<file path="src/rtl/csr_trap_ctrl_if.sv">
// rtl/csr_trap_ctrl_if.sv - trap request, CSR write port and fetch redirect bundle
interface csr_trap_ctrl_if #(
  parameter int DATA_W = 32,
  parameter int ADDR_W = 12
);
  logic              ecall_valid;
  logic [DATA_W-1:0] ecall_pc;
  logic              mret_valid;
  logic [DATA_W-1:0] csr_mtvec;
  logic [DATA_W-1:0] csr_mepc;
  logic [DATA_W-1:0] csr_mstatus;
  logic              csr_we;
  logic [ADDR_W-1:0] csr_addr_w;
  logic [DATA_W-1:0] csr_wdata;
  logic              stall;
  logic              busy;
  logic              flush;
  logic              redirect_valid;
  logic [DATA_W-1:0] redirect_pc;

  modport master (
    output ecall_valid, ecall_pc, mret_valid, csr_mtvec, csr_mepc, csr_mstatus,
    input  csr_we, csr_addr_w, csr_wdata, stall, busy, flush, redirect_valid, redirect_pc
  );

  modport slave (
    input  ecall_valid, ecall_pc, mret_valid, csr_mtvec, csr_mepc, csr_mstatus,
    output csr_we, csr_addr_w, csr_wdata, stall, busy, flush, redirect_valid, redirect_pc
  );
endinterface

</file>
<file path="src/rtl/csr_trap_ctrl.sv">
// rtl/csr_trap_ctrl.sv - ecall/mret trap sequencer driving the CSR write port and fetch redirect
module csr_trap_ctrl #(
  parameter int                DATA_W       = 32,
  parameter int                ADDR_W       = 12,
  parameter logic [DATA_W-1:0] ECALL_CAUSE  = 32'd11,
  parameter logic [ADDR_W-1:0] MSTATUS_ADDR = 12'h300,
  parameter logic [ADDR_W-1:0] MEPC_ADDR    = 12'h341,
  parameter logic [ADDR_W-1:0] MCAUSE_ADDR  = 12'h342
) (
  input  logic              i_clk,
  input  logic              i_rst_n,
  csr_trap_ctrl_if.slave    bus
);

  localparam logic [2:0] IDLE    = 3'd0;
  localparam logic [2:0] E_EPC   = 3'd1;
  localparam logic [2:0] E_CAUSE = 3'd2;
  localparam logic [2:0] E_STAT  = 3'd3;
  localparam logic [2:0] E_REDIR = 3'd4;
  localparam logic [2:0] M_STAT  = 3'd5;
  localparam logic [2:0] M_REDIR = 3'd6;

  logic [2:0]        r_state;
  logic              r_csr_we;
  logic [ADDR_W-1:0] r_csr_addr;
  logic [DATA_W-1:0] r_csr_wdata;
  logic              r_busy;
  logic              r_redirect;
  logic [DATA_W-1:0] r_redirect_pc;

  logic [2:0]        w_next;
  logic              w_we;
  logic [ADDR_W-1:0] w_addr;
  logic [DATA_W-1:0] w_wdata;
  logic              w_redirect;
  logic [DATA_W-1:0] w_redirect_pc;
  logic [DATA_W-1:0] w_mstatus_trap;
  logic [DATA_W-1:0] w_mstatus_ret;

  always_comb begin
    w_next = r_state;
    case (r_state)
      IDLE: begin
        if (bus.ecall_valid)     w_next = E_EPC;
        else if (bus.mret_valid) w_next = M_STAT;
      end
      E_EPC:   w_next = E_CAUSE;
      E_CAUSE: w_next = E_STAT;
      E_STAT:  w_next = E_REDIR;
      M_STAT:  w_next = M_REDIR;
      default: w_next = IDLE;
    endcase
  end

  always_comb begin
    w_mstatus_trap        = bus.csr_mstatus;
    w_mstatus_trap[7]     = bus.csr_mstatus[3];
    w_mstatus_trap[3]     = 1'b0;
    w_mstatus_trap[12:11] = 2'b11;
    w_mstatus_ret         = bus.csr_mstatus;
    w_mstatus_ret[3]      = bus.csr_mstatus[7];
    w_mstatus_ret[7]      = 1'b1;
    w_mstatus_ret[12:11]  = 2'b11;
  end

  // Outputs are registered from the next state, so each state's values appear
  // in the cycle the state is held and no input reaches an output combinationally.
  always_comb begin
    w_we          = 1'b0;
    w_addr        = '0;
    w_wdata       = '0;
    w_redirect    = 1'b0;
    w_redirect_pc = '0;
    case (w_next)
      E_EPC: begin
        w_we    = 1'b1;
        w_addr  = MEPC_ADDR;
        w_wdata = bus.ecall_pc;
      end
      E_CAUSE: begin
        w_we    = 1'b1;
        w_addr  = MCAUSE_ADDR;
        w_wdata = ECALL_CAUSE;
      end
      E_STAT: begin
        w_we    = 1'b1;
        w_addr  = MSTATUS_ADDR;
        w_wdata = w_mstatus_trap;
      end
      E_REDIR: begin
        w_redirect    = 1'b1;
        w_redirect_pc = bus.csr_mtvec & ({DATA_W{1'b1}} << 2);
      end
      M_STAT: begin
        w_we    = 1'b1;
        w_addr  = MSTATUS_ADDR;
        w_wdata = w_mstatus_ret;
      end
      M_REDIR: begin
        w_redirect    = 1'b1;
        w_redirect_pc = bus.csr_mepc;
      end
      default: ;
    endcase
  end

  always_ff @(posedge i_clk or negedge i_rst_n) begin
    if (!i_rst_n) begin
      r_state       <= IDLE;
      r_csr_we      <= 1'b0;
      r_csr_addr    <= '0;
      r_csr_wdata   <= '0;
      r_busy        <= 1'b0;
      r_redirect    <= 1'b0;
      r_redirect_pc <= '0;
    end else begin
      r_state       <= w_next;
      r_csr_we      <= w_we;
      r_csr_addr    <= w_addr;
      r_csr_wdata   <= w_wdata;
      r_busy        <= (w_next != IDLE);
      r_redirect    <= w_redirect;
      r_redirect_pc <= w_redirect_pc;
    end
  end

  assign bus.csr_we         = r_csr_we;
  assign bus.csr_addr_w     = r_csr_addr;
  assign bus.csr_wdata      = r_csr_wdata;
  assign bus.busy           = r_busy;
  assign bus.stall          = r_busy;
  assign bus.flush          = r_redirect;
  assign bus.redirect_valid = r_redirect;
  assign bus.redirect_pc    = r_redirect_pc;

endmodule

</file>
<file path="src/flat_wrapper.sv">
// flat-port wrapper written by rule: the top's interface ports become plain ports
module csr_trap_ctrl_flat 
#(
  parameter int                DATA_W       = 32,
  parameter int                ADDR_W       = 12,
  parameter logic [DATA_W-1:0] ECALL_CAUSE  = 32'd11,
  parameter logic [ADDR_W-1:0] MSTATUS_ADDR = 12'h300,
  parameter logic [ADDR_W-1:0] MEPC_ADDR    = 12'h341,
  parameter logic [ADDR_W-1:0] MCAUSE_ADDR  = 12'h342
)
  (i_clk, i_rst_n, bus_ecall_valid, bus_ecall_pc, bus_mret_valid, bus_csr_mtvec, bus_csr_mepc, bus_csr_mstatus, bus_csr_we, bus_csr_addr_w, bus_csr_wdata, bus_stall, bus_busy, bus_flush, bus_redirect_valid, bus_redirect_pc);
  csr_trap_ctrl_if #(.DATA_W(DATA_W), .ADDR_W(ADDR_W)) bus_i ();
  input  logic i_clk;
  input  logic i_rst_n;
  input wire logic [$bits(bus_i.ecall_valid)-1:0] bus_ecall_valid;
  input wire logic [$bits(bus_i.ecall_pc)-1:0] bus_ecall_pc;
  input wire logic [$bits(bus_i.mret_valid)-1:0] bus_mret_valid;
  input wire logic [$bits(bus_i.csr_mtvec)-1:0] bus_csr_mtvec;
  input wire logic [$bits(bus_i.csr_mepc)-1:0] bus_csr_mepc;
  input wire logic [$bits(bus_i.csr_mstatus)-1:0] bus_csr_mstatus;
  output wire logic [$bits(bus_i.csr_we)-1:0] bus_csr_we;
  output wire logic [$bits(bus_i.csr_addr_w)-1:0] bus_csr_addr_w;
  output wire logic [$bits(bus_i.csr_wdata)-1:0] bus_csr_wdata;
  output wire logic [$bits(bus_i.stall)-1:0] bus_stall;
  output wire logic [$bits(bus_i.busy)-1:0] bus_busy;
  output wire logic [$bits(bus_i.flush)-1:0] bus_flush;
  output wire logic [$bits(bus_i.redirect_valid)-1:0] bus_redirect_valid;
  output wire logic [$bits(bus_i.redirect_pc)-1:0] bus_redirect_pc;
  assign bus_i.ecall_valid = bus_ecall_valid;
  assign bus_i.ecall_pc = bus_ecall_pc;
  assign bus_i.mret_valid = bus_mret_valid;
  assign bus_i.csr_mtvec = bus_csr_mtvec;
  assign bus_i.csr_mepc = bus_csr_mepc;
  assign bus_i.csr_mstatus = bus_csr_mstatus;
  assign bus_csr_we = bus_i.csr_we;
  assign bus_csr_addr_w = bus_i.csr_addr_w;
  assign bus_csr_wdata = bus_i.csr_wdata;
  assign bus_stall = bus_i.stall;
  assign bus_busy = bus_i.busy;
  assign bus_flush = bus_i.flush;
  assign bus_redirect_valid = bus_i.redirect_valid;
  assign bus_redirect_pc = bus_i.redirect_pc;
  csr_trap_ctrl #(.DATA_W(DATA_W), .ADDR_W(ADDR_W), .ECALL_CAUSE(ECALL_CAUSE), .MSTATUS_ADDR(MSTATUS_ADDR), .MEPC_ADDR(MEPC_ADDR), .MCAUSE_ADDR(MCAUSE_ADDR)) u_core (.i_clk(i_clk), .i_rst_n(i_rst_n), .bus(bus_i));
endmodule
</file>
<file path="config.mk">
export PLATFORM = asap7
export DESIGN_NAME = csr_trap_ctrl_flat
export DESIGN_NICKNAME = d
export VERILOG_FILES = /design/src/rtl/csr_trap_ctrl_if.sv /design/src/rtl/csr_trap_ctrl.sv /design/src/flat_wrapper.sv
export SDC_FILE = /design/constraint.sdc
export NUM_CORES = 1
export LEC_CHECK = 0
export BUFFER_PORTS_ARGS = -buffer_cell BUFx4_ASAP7_75t_R
export CORE_MARGIN = 1
export CORE_UTILIZATION = 40
export CORNER = BC
export DETAILED_ROUTE_END_ITERATION = 16
export GPL_TIMING_DRIVEN = 0
export PLACE_DENSITY_LB_ADDON = 0.25
export SLEW_MARGIN = 30
export SYNTH_ARGS = -nofsm -noshare
export SYNTH_HDL_FRONTEND = slang
export SYNTH_SLANG_ARGS = --single-unit
</file>
<file path="constraint.sdc">
# times in ps, capacitances in fF
create_clock -name i_clk -period 140 [get_ports i_clk]
set_clock_uncertainty 5 [all_clocks]
set_input_delay 14 -clock i_clk [delete_from_list [all_inputs] [get_ports i_clk]]
set_output_delay 14 -clock i_clk [all_outputs]
set_load 2 [all_outputs]
</file>
# Yosys cells after proc, flatten, opt, wreduce, memory -nomap -nowiden
# Index checks and enable logic that the tools add are counted.
# Widths: inputs -> output; s select.
dict set report word_totals {
  register_bits 80
  inputBits 132
  out_inout_bits 81
  word_cells 30
}
dict set report op_classes {
  n_eq_ne 10
  n_mux 8
  n_reduce_logical 5
}
# cell count
set ops {}
lappend ops {{$pmux 32 s4} 1}
lappend ops {{$pmux 32 s2} 1}
lappend ops {{$pmux 10 s3} 1}
lappend ops {{$pmux 3 s5} 1}
lappend ops {{$eq 3x2->1 const B} 4}
lappend ops {{$eq 3x3->1 const B} 4}
lappend ops {{$eq 3x1->1 const B} 2}
lappend ops {{$mux 3} 2}
lappend ops {{$reduce_or 2->1} 2}
lappend ops {{$reduce_or 4->1} 1}
lappend ops {{$logic_not 3->1} 1}
lappend ops {{$reduce_bool 3->1} 1}
lappend ops {{$mux 1} 2}

# Depth between registers and ports, before layout
# Gate-level depths: netlist of the first run.
dict set report logic_depth {
  depth_word 6
  depth_mapped 5
  ltp_nobuf 3
}

# Worst setup path after synthesis of the first run
# OpenSTA, ideal clock, no wires.
dict set report synth_timing {
  kind {register -> register}
  startpoint {reg u_core.r_state[0]}
  endpoint {reg u_core.r_redirect_pc[19], in the netlist u_core.bus.redirect_pc[19]}
  setup_ps 14.9
  t_arrival_ps 136.2
  t_required_ps 120.1
  setup_slack_ps -16.1
  stages_incl_launch_ff 5
  path_buffers 1
  period_less_slack_ps 156.1
  cell_sequence {DFFASRHQNx1 > INVx2 > AND2x2 > BUFx2 > AO32x1}
}
dict set report synth_via {
  elab_chain_cells 5
  word_cells_on_any_way 11
  classes_between {eq/ne (6); mux (4); reduce/logical (1)}
}
# element line
set synth_lines {}
lappend synth_lines {{start, declared} csr_trap_ctrl.sv:23} ;# logic [2:0] r_state;
lappend synth_lines {{start signal, assigned} csr_trap_ctrl.sv:117} ;# r_state <= w_next;
lappend synth_lines {{$mux 3} csr_trap_ctrl.sv:45} ;# else if (bus.mret_valid) w_next = M_STAT;
lappend synth_lines {{$mux 3} csr_trap_ctrl.sv:44} ;# if (bus.ecall_valid) w_next = E_EPC;
lappend synth_lines {{$pmux 3 s5 *} csr_trap_ctrl.sv:42} ;# case (r_state)
lappend synth_lines {{$eq 3x3->1} csr_trap_ctrl.sv:74} ;# case (w_next)
lappend synth_lines {{$pmux 32 s2 *} csr_trap_ctrl.sv:74}
lappend synth_lines {{named net u_core.w_redirect_pc[19]} csr_trap_ctrl.sv:36} ;# logic [DATA_W-1:0] w_redirect_pc;
lappend synth_lines {{end signal, assigned} csr_trap_ctrl.sv:123} ;# r_redirect_pc <= w_redirect_pc;
lappend synth_lines {{end, declared} csr_trap_ctrl.sv:29} ;# logic [DATA_W-1:0] r_redirect_pc;
# Mark *: on every way through the listed nets, which the timed path passes. The rest lies on a longest branch.

# Worst setup path in the final report of the first run
dict set report layout_timing {
  startpoint {reg u_core.r_state[1]}
  endpoint {reg u_core.r_redirect_pc[19], in the netlist u_core.bus.redirect_pc[19]}
}
# The elaborated chain is that of the path after synthesis.

==> impl_metrics.tcl, run 1 <==
set metrics [dict create \
    cts.sinks 73 \
    yosys_warnings 1 \
    hold_end "u_core.bus.redirect_pc[18]" \
    gp_congestion 0.551 \
    worstMarginPinSlew_ps 123 \
    numPortBuffers 201 \
    clkLatencyLatePin_ps 47 \
    rsz0062_at_grt "true" \
    p_leak_nw 51.2 \
    clk_pin_slew_worst_paths_ps 29 \
    dpl.hpwl_um 924 \
    whs_path_depth 4 \
    yosysMostFrequentCell "DFFASRHQNx1" \
    period_minus_slack_ps 160 \
    dieArea_um2 156 \
    synth.distinct_cells 24 \
    final_util_pct 89.7 \
    dp_slack_ps -29.3 \
    grt_pass1_wl_um 2150 \
    n_antenna_cell 0 \
    dpl_cell_area_um2 70.3 \
    yosys_register_bits 73 \
    htreeDepth 3 \
    hp-class "input pin to flip-flop" \
    p_sw_mw 1.36 \
    sequentialPowerShare_pct 28.7 \
    synth_top_area_cell "DFFASRHQNx1" \
    fin_nets 990 \
    max_freq_ghz 6.26 \
    period_share_pct 114 \
    seq_area_frac_synth_pct 62.9 \
    path_max_fanout 10 \
    maxSlewViolCount 0 \
    ys.flop_type "DFFASRHQNx1" \
    nFillCells 320 \
    wl_m3_um 987 \
    violations "negative hold slack, negative setup slack" \
    die_y_um 12.5 \
    reg2reg_from "u_core.r_state[1]" \
    maxCapViolations 0 \
    crit_path_start "u_core.r_state[1]" \
    num_io_pins 213 \
    arrival_ps 188 \
    area_delta_synth_final_pct 118 \
    cts_tree "built" \
    p_sw_share_pct 33.8 \
    run_status "finished, violations left" \
    m4_length_um 295 \
    peakVddDrop_mv 18.8 \
    yosys-top-cells-count "DFFASRHQNx1 (73), INVx1 (72), AO32x1 (50), BUFx2 (22), AO32x2 (10)" \
    powerDensity_mw_per_mm2 41800 \
    min_from "bus_csr_mtvec[18]" \
    combPwrFrac_pct 56.7 \
    root_buffer "BUFx2" \
    fin_tns_setup_ps -830 \
    dr_total_vias 5603 \
    synth_area_per_cell_um2 0.162 \
    globalRoute.totalOverflow 0 \
    final-setup-viol-count 67 \
    cts_buffer_depth 2 \
    yosysTopAreaCellShare_pct 62.9 \
    worstSetupPathType "flip-flop to flip-flop" \
    p_clk_share_pct 14.6 \
    rr_endpoint "u_core.bus.redirect_pc[19]" \
    grt_usage_pct 11.0 \
    syn_area_um2 44.0 \
    drt-initial-drc-count 111 \
    num_rows 38 \
    drc_errors 0 \
    drive_above_1_share_pct 67.1 \
    initial_core_util_pct 41.2 \
    drtAntennaViolNets 0 \
    wl_m2_um 517 \
    max_slew_margin_pct 61.4 \
    netlist_top_cells_area "DFFASRHQNx1 (63%), AO32x1 (13%), INVx1 (7.2%)" \
    die_x_um 12.5 \
    crit_required_ps 168 \
    ys_async_sr_fraction_pct 100 \
    numCtsBuffers 9 \
    routed_via_density 5.97 \
    rrSetupSlack_ps -20 \
    avgRoutedWirePerCell_um 2.05 \
    r2r_cells 5 \
    core_area_um2 107 \
    end_kind "flip-flop" \
    netlist_instances 271 \
    power.total_mw 4.01 \
    p_int_mw 2.65 \
    fin_ws_ps -19.6 \
    start_kind "flip-flop" \
    hold_viol 1 \
    grt_start_max_net_pins 59 \
    firstDrtPassIters 4 \
    wirelength_um 1920 \
    grt_pass1_vias 4596 \
    fin_area_um2 95.9 \
    hold_slack_ps -0.0809 \
]
cell usage in the layout (no fill, tap or decap), drive strengths merged:
cell type,count
TIELO,7
AND2,7
INV,74
BUF,546
AO21,8
DFFASRHQN,73
AND5,1
AND3,7
OR3,2
AO32,60
OR2,1
TIEHI,73
OA21,2
OA211,2
sequential cells by signal (all words and copies together), names as in the netlist:
signal / cells
u_core.bus.csr_wdata: 32
u_core.bus.redirect_pc: 32
u_core.bus.csr_addr_w: 4
u_core.r_state: 3
u_core.bus.busy: 1
u_core.bus.flush: 1
per-stage QoR:
step | hold slack (ps) | std cells
floorplan | -7.90 | 349
global placement | 28.1 | 626
detailed placement | 28.3 | 626
CTS | -22.3 | 781
global route | -3.11 | 939
finish | -0.0809 | 939
layer usage:
layer  share of wire, %  global-route usage (%)
M2                   27                    20.6
M3                   51                    22.0
M4                   15                    6.47
M5                  6.4                    5.39
M6                    0                       0
M7                    0                       0
how the worst max path moves through the flow:
| stage | to | slack [ps] | depth (start not counted) |
|---|---|---|---|
| global placement | u_core.bus.redirect_pc[14] | -29 | 4 |
| CTS | u_core.bus.csr_wdata[5] | -14 | 5 |
| finish | u_core.bus.redirect_pc[19] | -20 | 5 |
| detailed placement | u_core.bus.redirect_pc[10] | -29 | 4 |
| floorplan | u_core.bus.redirect_pc[10] | -16 | 4 |
| global route | u_core.bus.redirect_pc[19] | -22 | 5 |
power by group through the flow:
| stage | Combinational [mW] | Sequential (mW) | Clock, mW |
|---|---|---|---|
| floorplan | 1.03 | 1.16 | 0 |
| global placement | 1.77 | 1.17 | 0 |
| detailed placement | 1.78 | 1.17 | 0 |
| CTS | 2.03 | 1.14 | 0.579 |
| global route | 2.34 | 1.16 | 0.608 |
| finish | 2.27 | 1.15 | 0.586 |
layout make-up:
cell class / instances / area [um2] / area share, %
buffer: 29 / 3.37 / 3.51
clock buffer: 16 / 1.85 / 1.93
inverter: 74 / 3.35 / 3.50
multi-input combinational: 90 / 10.4 / 10.9
sequential: 73 / 27.7 / 28.9
tap: 76 / 2.22 / 2.31
tie: 80 / 3.50 / 3.65
timing repair buffer: 501 / 43.5 / 45.3
kinds of logic (layout without fill, tap and decap cells):
kind of cell / after synthesis / in the layout / share of synthesized area [%]
and+or+nand+nor: 18 / 18 / 4.07
DFF: 73 / 73 / 62.9
buffers and inverters: 106 / 620 / 14.0
other: 2 / 80 / 0.199
AOI/OAI and AO/OA: 72 / 72 / 18.8
repair_timing:
action,CTS,global route
pin swaps,19,8
cloned,2,0
setup buffers,9,2
gates resized for setup,33,51
hold buffers,131,157
setup endpoints to repair,75,107
hold endpoints to repair,138,67
worst max-delay path, stage by stage, from the launching register on:
cell and delay (ps):
DFFASRHQNx1 49, BUFx6f 19, INVx4 7, AND3x4 26, BUFx6f 17, AO32x1 21
(Power assumes the default switching activity.)
==> run 2, diff against run 1 <==
- CTS_BUF_LIST: unset -> BUFx16f_ASAP7_75t_R
==> impl_metrics.tcl, run 2 (synthesis gave the netlist of run 1 again) <==
set metrics [dict create \
    dr_total_vias 4468 \
    clk_pin_slew_worst_paths_ps 10 \
    cts_buffer_depth 2 \
    cts.sinks 73 \
    placed_cells 626 \
    hold_viol 0 \
    cts_tree "built" \
    hp-class "input pin to flip-flop" \
    peakVddDrop_mv 20.3 \
    grt_usage_pct 11.1 \
    arrival_ps 171 \
    rsz0062_at_grt "true" \
    die_y_um 12.5 \
    die_x_um 12.5 \
    gp_congestion 0.551 \
    num_io_pins 213 \
    globalRoute.totalOverflow 0 \
    period_share_pct 110 \
    wirelength_um 1410 \
    firstDrtPassIters 4 \
    routed_via_density 5.76 \
    avgRoutedWirePerCell_um 1.81 \
    numCtsBuffers 9 \
    run_status "finished, violations left" \
    drc_errors 0 \
    drt-initial-drc-count 106 \
    grt_pass1_vias 4575 \
    end_kind "flip-flop" \
    power.total_mw 4.14 \
    grt_start_max_net_pins 74 \
    fin_nets 827 \
    maxCapViolations 0 \
    num_rows 38 \
    crit_required_ps 157 \
    area_delta_synth_final_pct 91.9 \
    drive_above_1_share_pct 58.7 \
    drtAntennaViolNets 0 \
    worstMarginPinSlew_ps 155 \
    max_freq_ghz 6.49 \
    powerDensity_mw_per_mm2 49000 \
    numPortBuffers 201 \
    grt_pass1_wl_um 2160 \
    fin_ws_ps -14.1 \
    nFillCells 453 \
    final_util_pct 79.0 \
    final-setup-viol-count 60 \
    max_slew_margin_pct 51.7 \
    n_antenna_cell 0 \
    dpl.hpwl_um 924 \
    period_minus_slack_ps 154 \
    core_area_um2 107 \
    final_cell_mix "BUFx4 (200), BUFx2 (134), INVx1 (73), DFFASRHQNx1 (73), TIEHIx1 (73)" \
    violations "negative setup slack" \
    start_kind "flip-flop" \
    dieArea_um2 156 \
    clkLatencyLatePin_ps 36 \
    path_max_fanout 10 \
    p_leak_nw 44.4 \
    stdcell_count 776 \
    cpMostUsedCell "BUFx6f" \
    path_cells "BUFx6f, INVx4, AND3x4, BUFx6f, AO32x1" \
    initial_core_util_pct 41.2 \
    worstSetupPathType "flip-flop to flip-flop" \
    cpPeakStageDelay_ps 44 \
    crit_slowest_cell "DFFASRHQNx1" \
    final_common_cell "BUFx4" \
    hold_slack_ps 0.340 \
    maxSlewViolCount 0 \
    htreeDepth 3 \
    root_buffer "BUFx16f" \
]
[run 2: layout make-up]
class	instances	area, um2	area share, %
tie cells	80	3.50	4.14
clock buffers	9	2.89	3.42
well taps	76	2.22	2.62
plain buffers	30	3.24	3.83
inverters	74	3.31	3.92
repair buffers	337	31.0	36.7
multi-input cells	90	10.3	12.2
flip-flops and latches	73	27.7	32.8
clock inverters	7	0.379	0.449
[run 2: path summary, 6_finish.rpt]
path	startpoint	to	slack, ps	depth (start not counted)
setup / recovery	u_core.r_state[1]	u_core.bus.redirect_pc[6]	-14	5
hold / removal	bus_csr_mtvec[10]	u_core.bus.redirect_pc[10]	0.3	3
setup reg to reg	u_core.r_state[1]	u_core.bus.redirect_pc[6]	-14	5
hold reg to reg	u_core.r_state[1]	u_core.r_state[1]	62	3
max in group asynchronous	i_rst_n	u_core.bus.redirect_pc[16]	83	2
min in group asynchronous	i_rst_n	u_core.bus.csr_wdata[19]	2	2
[run 2: routing by layer]
layer	wire length (um)	global-route usage (%)
M2	400	20.7
M3	663	22.5
M4	247	6.96
M5	94	4.60
M6	0	0
M7	0	0
[run 2: timing repair]
| item | CTS | global route |
|---|---|---|
| gates resized for setup | 22 | 8 |
| endpoints found under the setup margin | 70 | 68 |
| hold buffers | 120 | 2 |
| setup buffers | 9 | 2 |
| gates cloned | 3 | 0 |
| endpoints found under the hold margin | 60 | 5 |
| pin swaps | 26 | 8 |
[run 2: power breakdown]
group          switching (mW)  internal, mW
combinational           0.868          1.19
sequential             0.0890          1.06
clock                   0.335         0.595
total                    1.29          2.84
[run 2: stage by stage]
step	TNS [ps]	area [um2]	setup WS, ps
2_1_floorplan	-664	47.5	-15.6
3_3_place_gp	-1303	70.3	-28.6
3_5_place_dp	-1353	70.3	-29.3
4_1_cts	-518	84.1	-11.6
5_1_grt	-757	84.5	-15.7
6_report	-620	84.5	-14.1
[run 2: worst max-delay path: cells and delay by family, from the launching register on]
kind	cells	cell delay (ps)
flip-flops	1	44
buffers and inverters	3	42
AND/OR/NAND/NOR	1	26
AO/OA/AOI/OAI	1	19
==> run 3, diff against run 2 <==
- ABC_AREA: unset -> 1
- CORE_UTILIZATION: 40 -> 42
==> impl_metrics.tcl, run 3 <==
set metrics [dict create \
    initial_core_util_pct 43.7 \
    cpPeakStageDelay_ps 44 \
    routed_via_density 5.35 \
    dpl.hpwl_um 960 \
    grt_pass1_wl_um 2250 \
    dr_total_vias 4614 \
    m4_length_um 127 \
    max_slew_margin_pct 53.1 \
    yosys_warnings 1 \
    wl_m3_um 779 \
    clk_pin_slew_worst_paths_ps 9 \
    path_cells "BUFx3, NAND2x2, AOI211x1, BUFx6f, BUFx12f, INVx8, OAI21x1" \
    globalRoute.totalOverflow 0 \
    grt_usage_pct 10.7 \
    n_antenna_cell 0 \
    crit_path_start "u_core.r_state[1]" \
    ys_async_sr_fraction_pct 100 \
    avgRoutedWirePerCell_um 1.65 \
    rrSetupSlack_ps -27 \
    drtAntennaViolNets 0 \
    area_delta_synth_final_pct 87.2 \
    firstDrtPassIters 4 \
    drt-initial-drc-count 51 \
    p_clk_share_pct 22.2 \
    start_kind "flip-flop" \
    root_buffer "BUFx16f" \
    maxSlewViolCount 0 \
    rsz0062_at_grt "true" \
    yosys-top-cells-count "INVx1 (106), DFFASRHQNx1 (73), OAI21x1 (33), AO22x1 (30), NAND2x2 (28)" \
    fin_ws_ps -27.2 \
    p_int_mw 2.83 \
    hp-class "input pin to flip-flop" \
    peakVddDrop_mv 20.7 \
    maxCapViolations 0 \
    crit_required_ps 157 \
    dieArea_um2 166 \
    period_share_pct 119 \
    rr_endpoint "u_core.bus.csr_wdata[3]" \
    netlist_instances 326 \
    drive_above_1_share_pct 56.8 \
    ys.flop_type "DFFASRHQNx1" \
    cts_tree "built" \
    reg2reg_from "u_core.r_state[1]" \
    fin_nets 912 \
    max_freq_ghz 5.98 \
    htreeDepth 3 \
    num_io_pins 213 \
    p_sw_mw 1.45 \
    multi_input_area_um2 15.2 \
    worstMarginPinSlew_ps 150 \
    violations "negative setup slack" \
    stdcell_count 863 \
    yosysMostFrequentCell "INVx1" \
    power.total_mw 4.29 \
    period_minus_slack_ps 167 \
    dp_slack_ps -47.9 \
    numCtsBuffers 9 \
    synth.distinct_cells 23 \
    p_sw_share_pct 33.9 \
    worstSetupPathType "flip-flop to flip-flop" \
    run_status "finished, violations left" \
    combPwrFrac_pct 51.0 \
    placed_cells 683 \
    grt_pass1_vias 4827 \
    crit_slowest_cell "DFFASRHQNx1" \
    seq_area_um2 27.7 \
    powerDensity_mw_per_mm2 46100 \
    cts_buffer_depth 2 \
    drc_errors 0 \
    die_x_um 12.9 \
    num_rows 39 \
    clkLatencyLatePin_ps 37 \
    die_y_um 12.9 \
    hold_slack_ps 0.405 \
    netlist_top_cells_area "DFFASRHQNx1 (56%), INVx1 (9.3%), NAND2x2 (8.2%)" \
    final_common_cell "BUFx4" \
    yosys_register_bits 73 \
    cts.sinks 73 \
    grt_start_max_net_pins 74 \
    yosysTopAreaCellShare_pct 55.7 \
    gp_congestion 0.537 \
    nFillCells 445 \
    worstSetupEndpoint "u_core.bus.csr_wdata[3]" \
    path_max_fanout 6 \
    sequentialPowerShare_pct 26.8 \
    routed.top_layer "M5" \
    wl_m2_um 390 \
    path_depth 7 \
    r2r_cells 7 \
    numPortBuffers 201 \
    synth_top_area_cell "DFFASRHQNx1" \
    final-setup-viol-count 69 \
    syn_area_um2 49.7 \
    core_area_um2 114 \
    end_kind "flip-flop" \
    final_cell_mix "BUFx4 (201), BUFx2 (157), INVx1 (105)" \
    p_leak_nw 50.9 \
    synth_area_per_cell_um2 0.152 \
    wirelength_um 1430 \
    hold_viol 0 \
    path_buf_inv 4 \
    arrival_ps 184 \
    min_from "bus_csr_mstatus[21]" \
    seq_area_frac_synth_pct 55.7 \
    critPathTopFamily "buffers and inverters" \
]
-- run 3: cell count changes in the layout (fill, tap and decap cells not counted), moves of 23 or more --
cell     change
AO22x1      +30
AO32x1      -50
BUFx2       +23
INVx1       +32
NAND2x2     +29
OAI21x1     +33
-- run 3: worst min-delay path by stage --
stage	depth (start not counted)	slack (ps)	end
2_1_floorplan	0	-8	u_core.bus.busy
3_3_place_gp	3	27	u_core.bus.csr_wdata[1]
3_5_place_dp	3	27	u_core.bus.csr_wdata[0]
4_1_cts	4	0.05	u_core.bus.csr_wdata[27]
5_1_grt	3	0.05	u_core.bus.redirect_pc[19]
6_report	4	0.4	u_core.bus.csr_wdata[21]
-- run 3: layer usage --
metal	up-vias	global-route usage (%)
M5	0	5.74
M2	2335	18.3
M1	1783	-
M3	342	24.8
M4	154	3.43
M6	0	0
M7	-	0
-- run 3: per-stage QoR --
| step | TNS, ps | cell area, um2 | utilization, % |
|---|---|---|---|
| 5_1_grt | -1885 | 93.0 | 81.8 |
| 3_3_place_gp | -2056 | 76.0 | 66.9 |
| 4_1_cts | -1648 | 91.7 | 80.6 |
| 6_report | -1578 | 93.0 | 81.8 |
| 2_1_floorplan | -1462 | 53.3 | - |
| 3_5_place_dp | -2197 | 76.0 | 66.9 |
-- run 3: area by class of cell --
cell class / count / area share, %
plain buffers: 20 / 2.70
clock buffers: 9 / 3.10
clock inverters: 7 / 0.486
inverters: 108 / 5.24
multi-input cells: 118 / 16.4
flip-flops and latches: 73 / 29.8
well taps: 78 / 2.45
tie cells: 80 / 3.76
repair buffers: 370 / 36.1
-- run 3: repair_timing --
item	4_1_cts	5_1_grt
hold endpoints to repair	75	6
endpoints found under the setup margin	72	73
hold buffers	140	6
setup buffers	15	4
pin swaps	15	6
cloned	2	3
resized for setup	14	18
-- run 3: cells by family (layout without fill, tap and decap cells) --
kind of cell	after synthesis	after routing	synth area share, %
buf+inv	133	514	14.2
flops	73	73	55.7
compound gates	71	71	17.7
simple gates	47	47	12.2
other cells	2	80	0.176
-- run 3: power groups by stage --
stage | combinational (mW) | clock [mW] | sequential [mW]
6_report | 2.19 | 0.953 | 1.15
5_1_grt | 2.27 | 0.983 | 1.16
4_1_cts | 2.11 | 0.958 | 1.15
3_5_place_dp | 1.84 | 0 | 1.17
3_3_place_gp | 1.82 | 0 | 1.16
2_1_floorplan | 1.08 | 0 | 1.16
-- run 3: worst register-to-register path, stage by stage, from the launching register on --
cell         delay [ps]
DFFASRHQNx1          44
BUFx3                18
NAND2x2              11
AOI211x1             17
BUFx6f               20
BUFx12f              19
INVx8                 8
OAI21x1              10
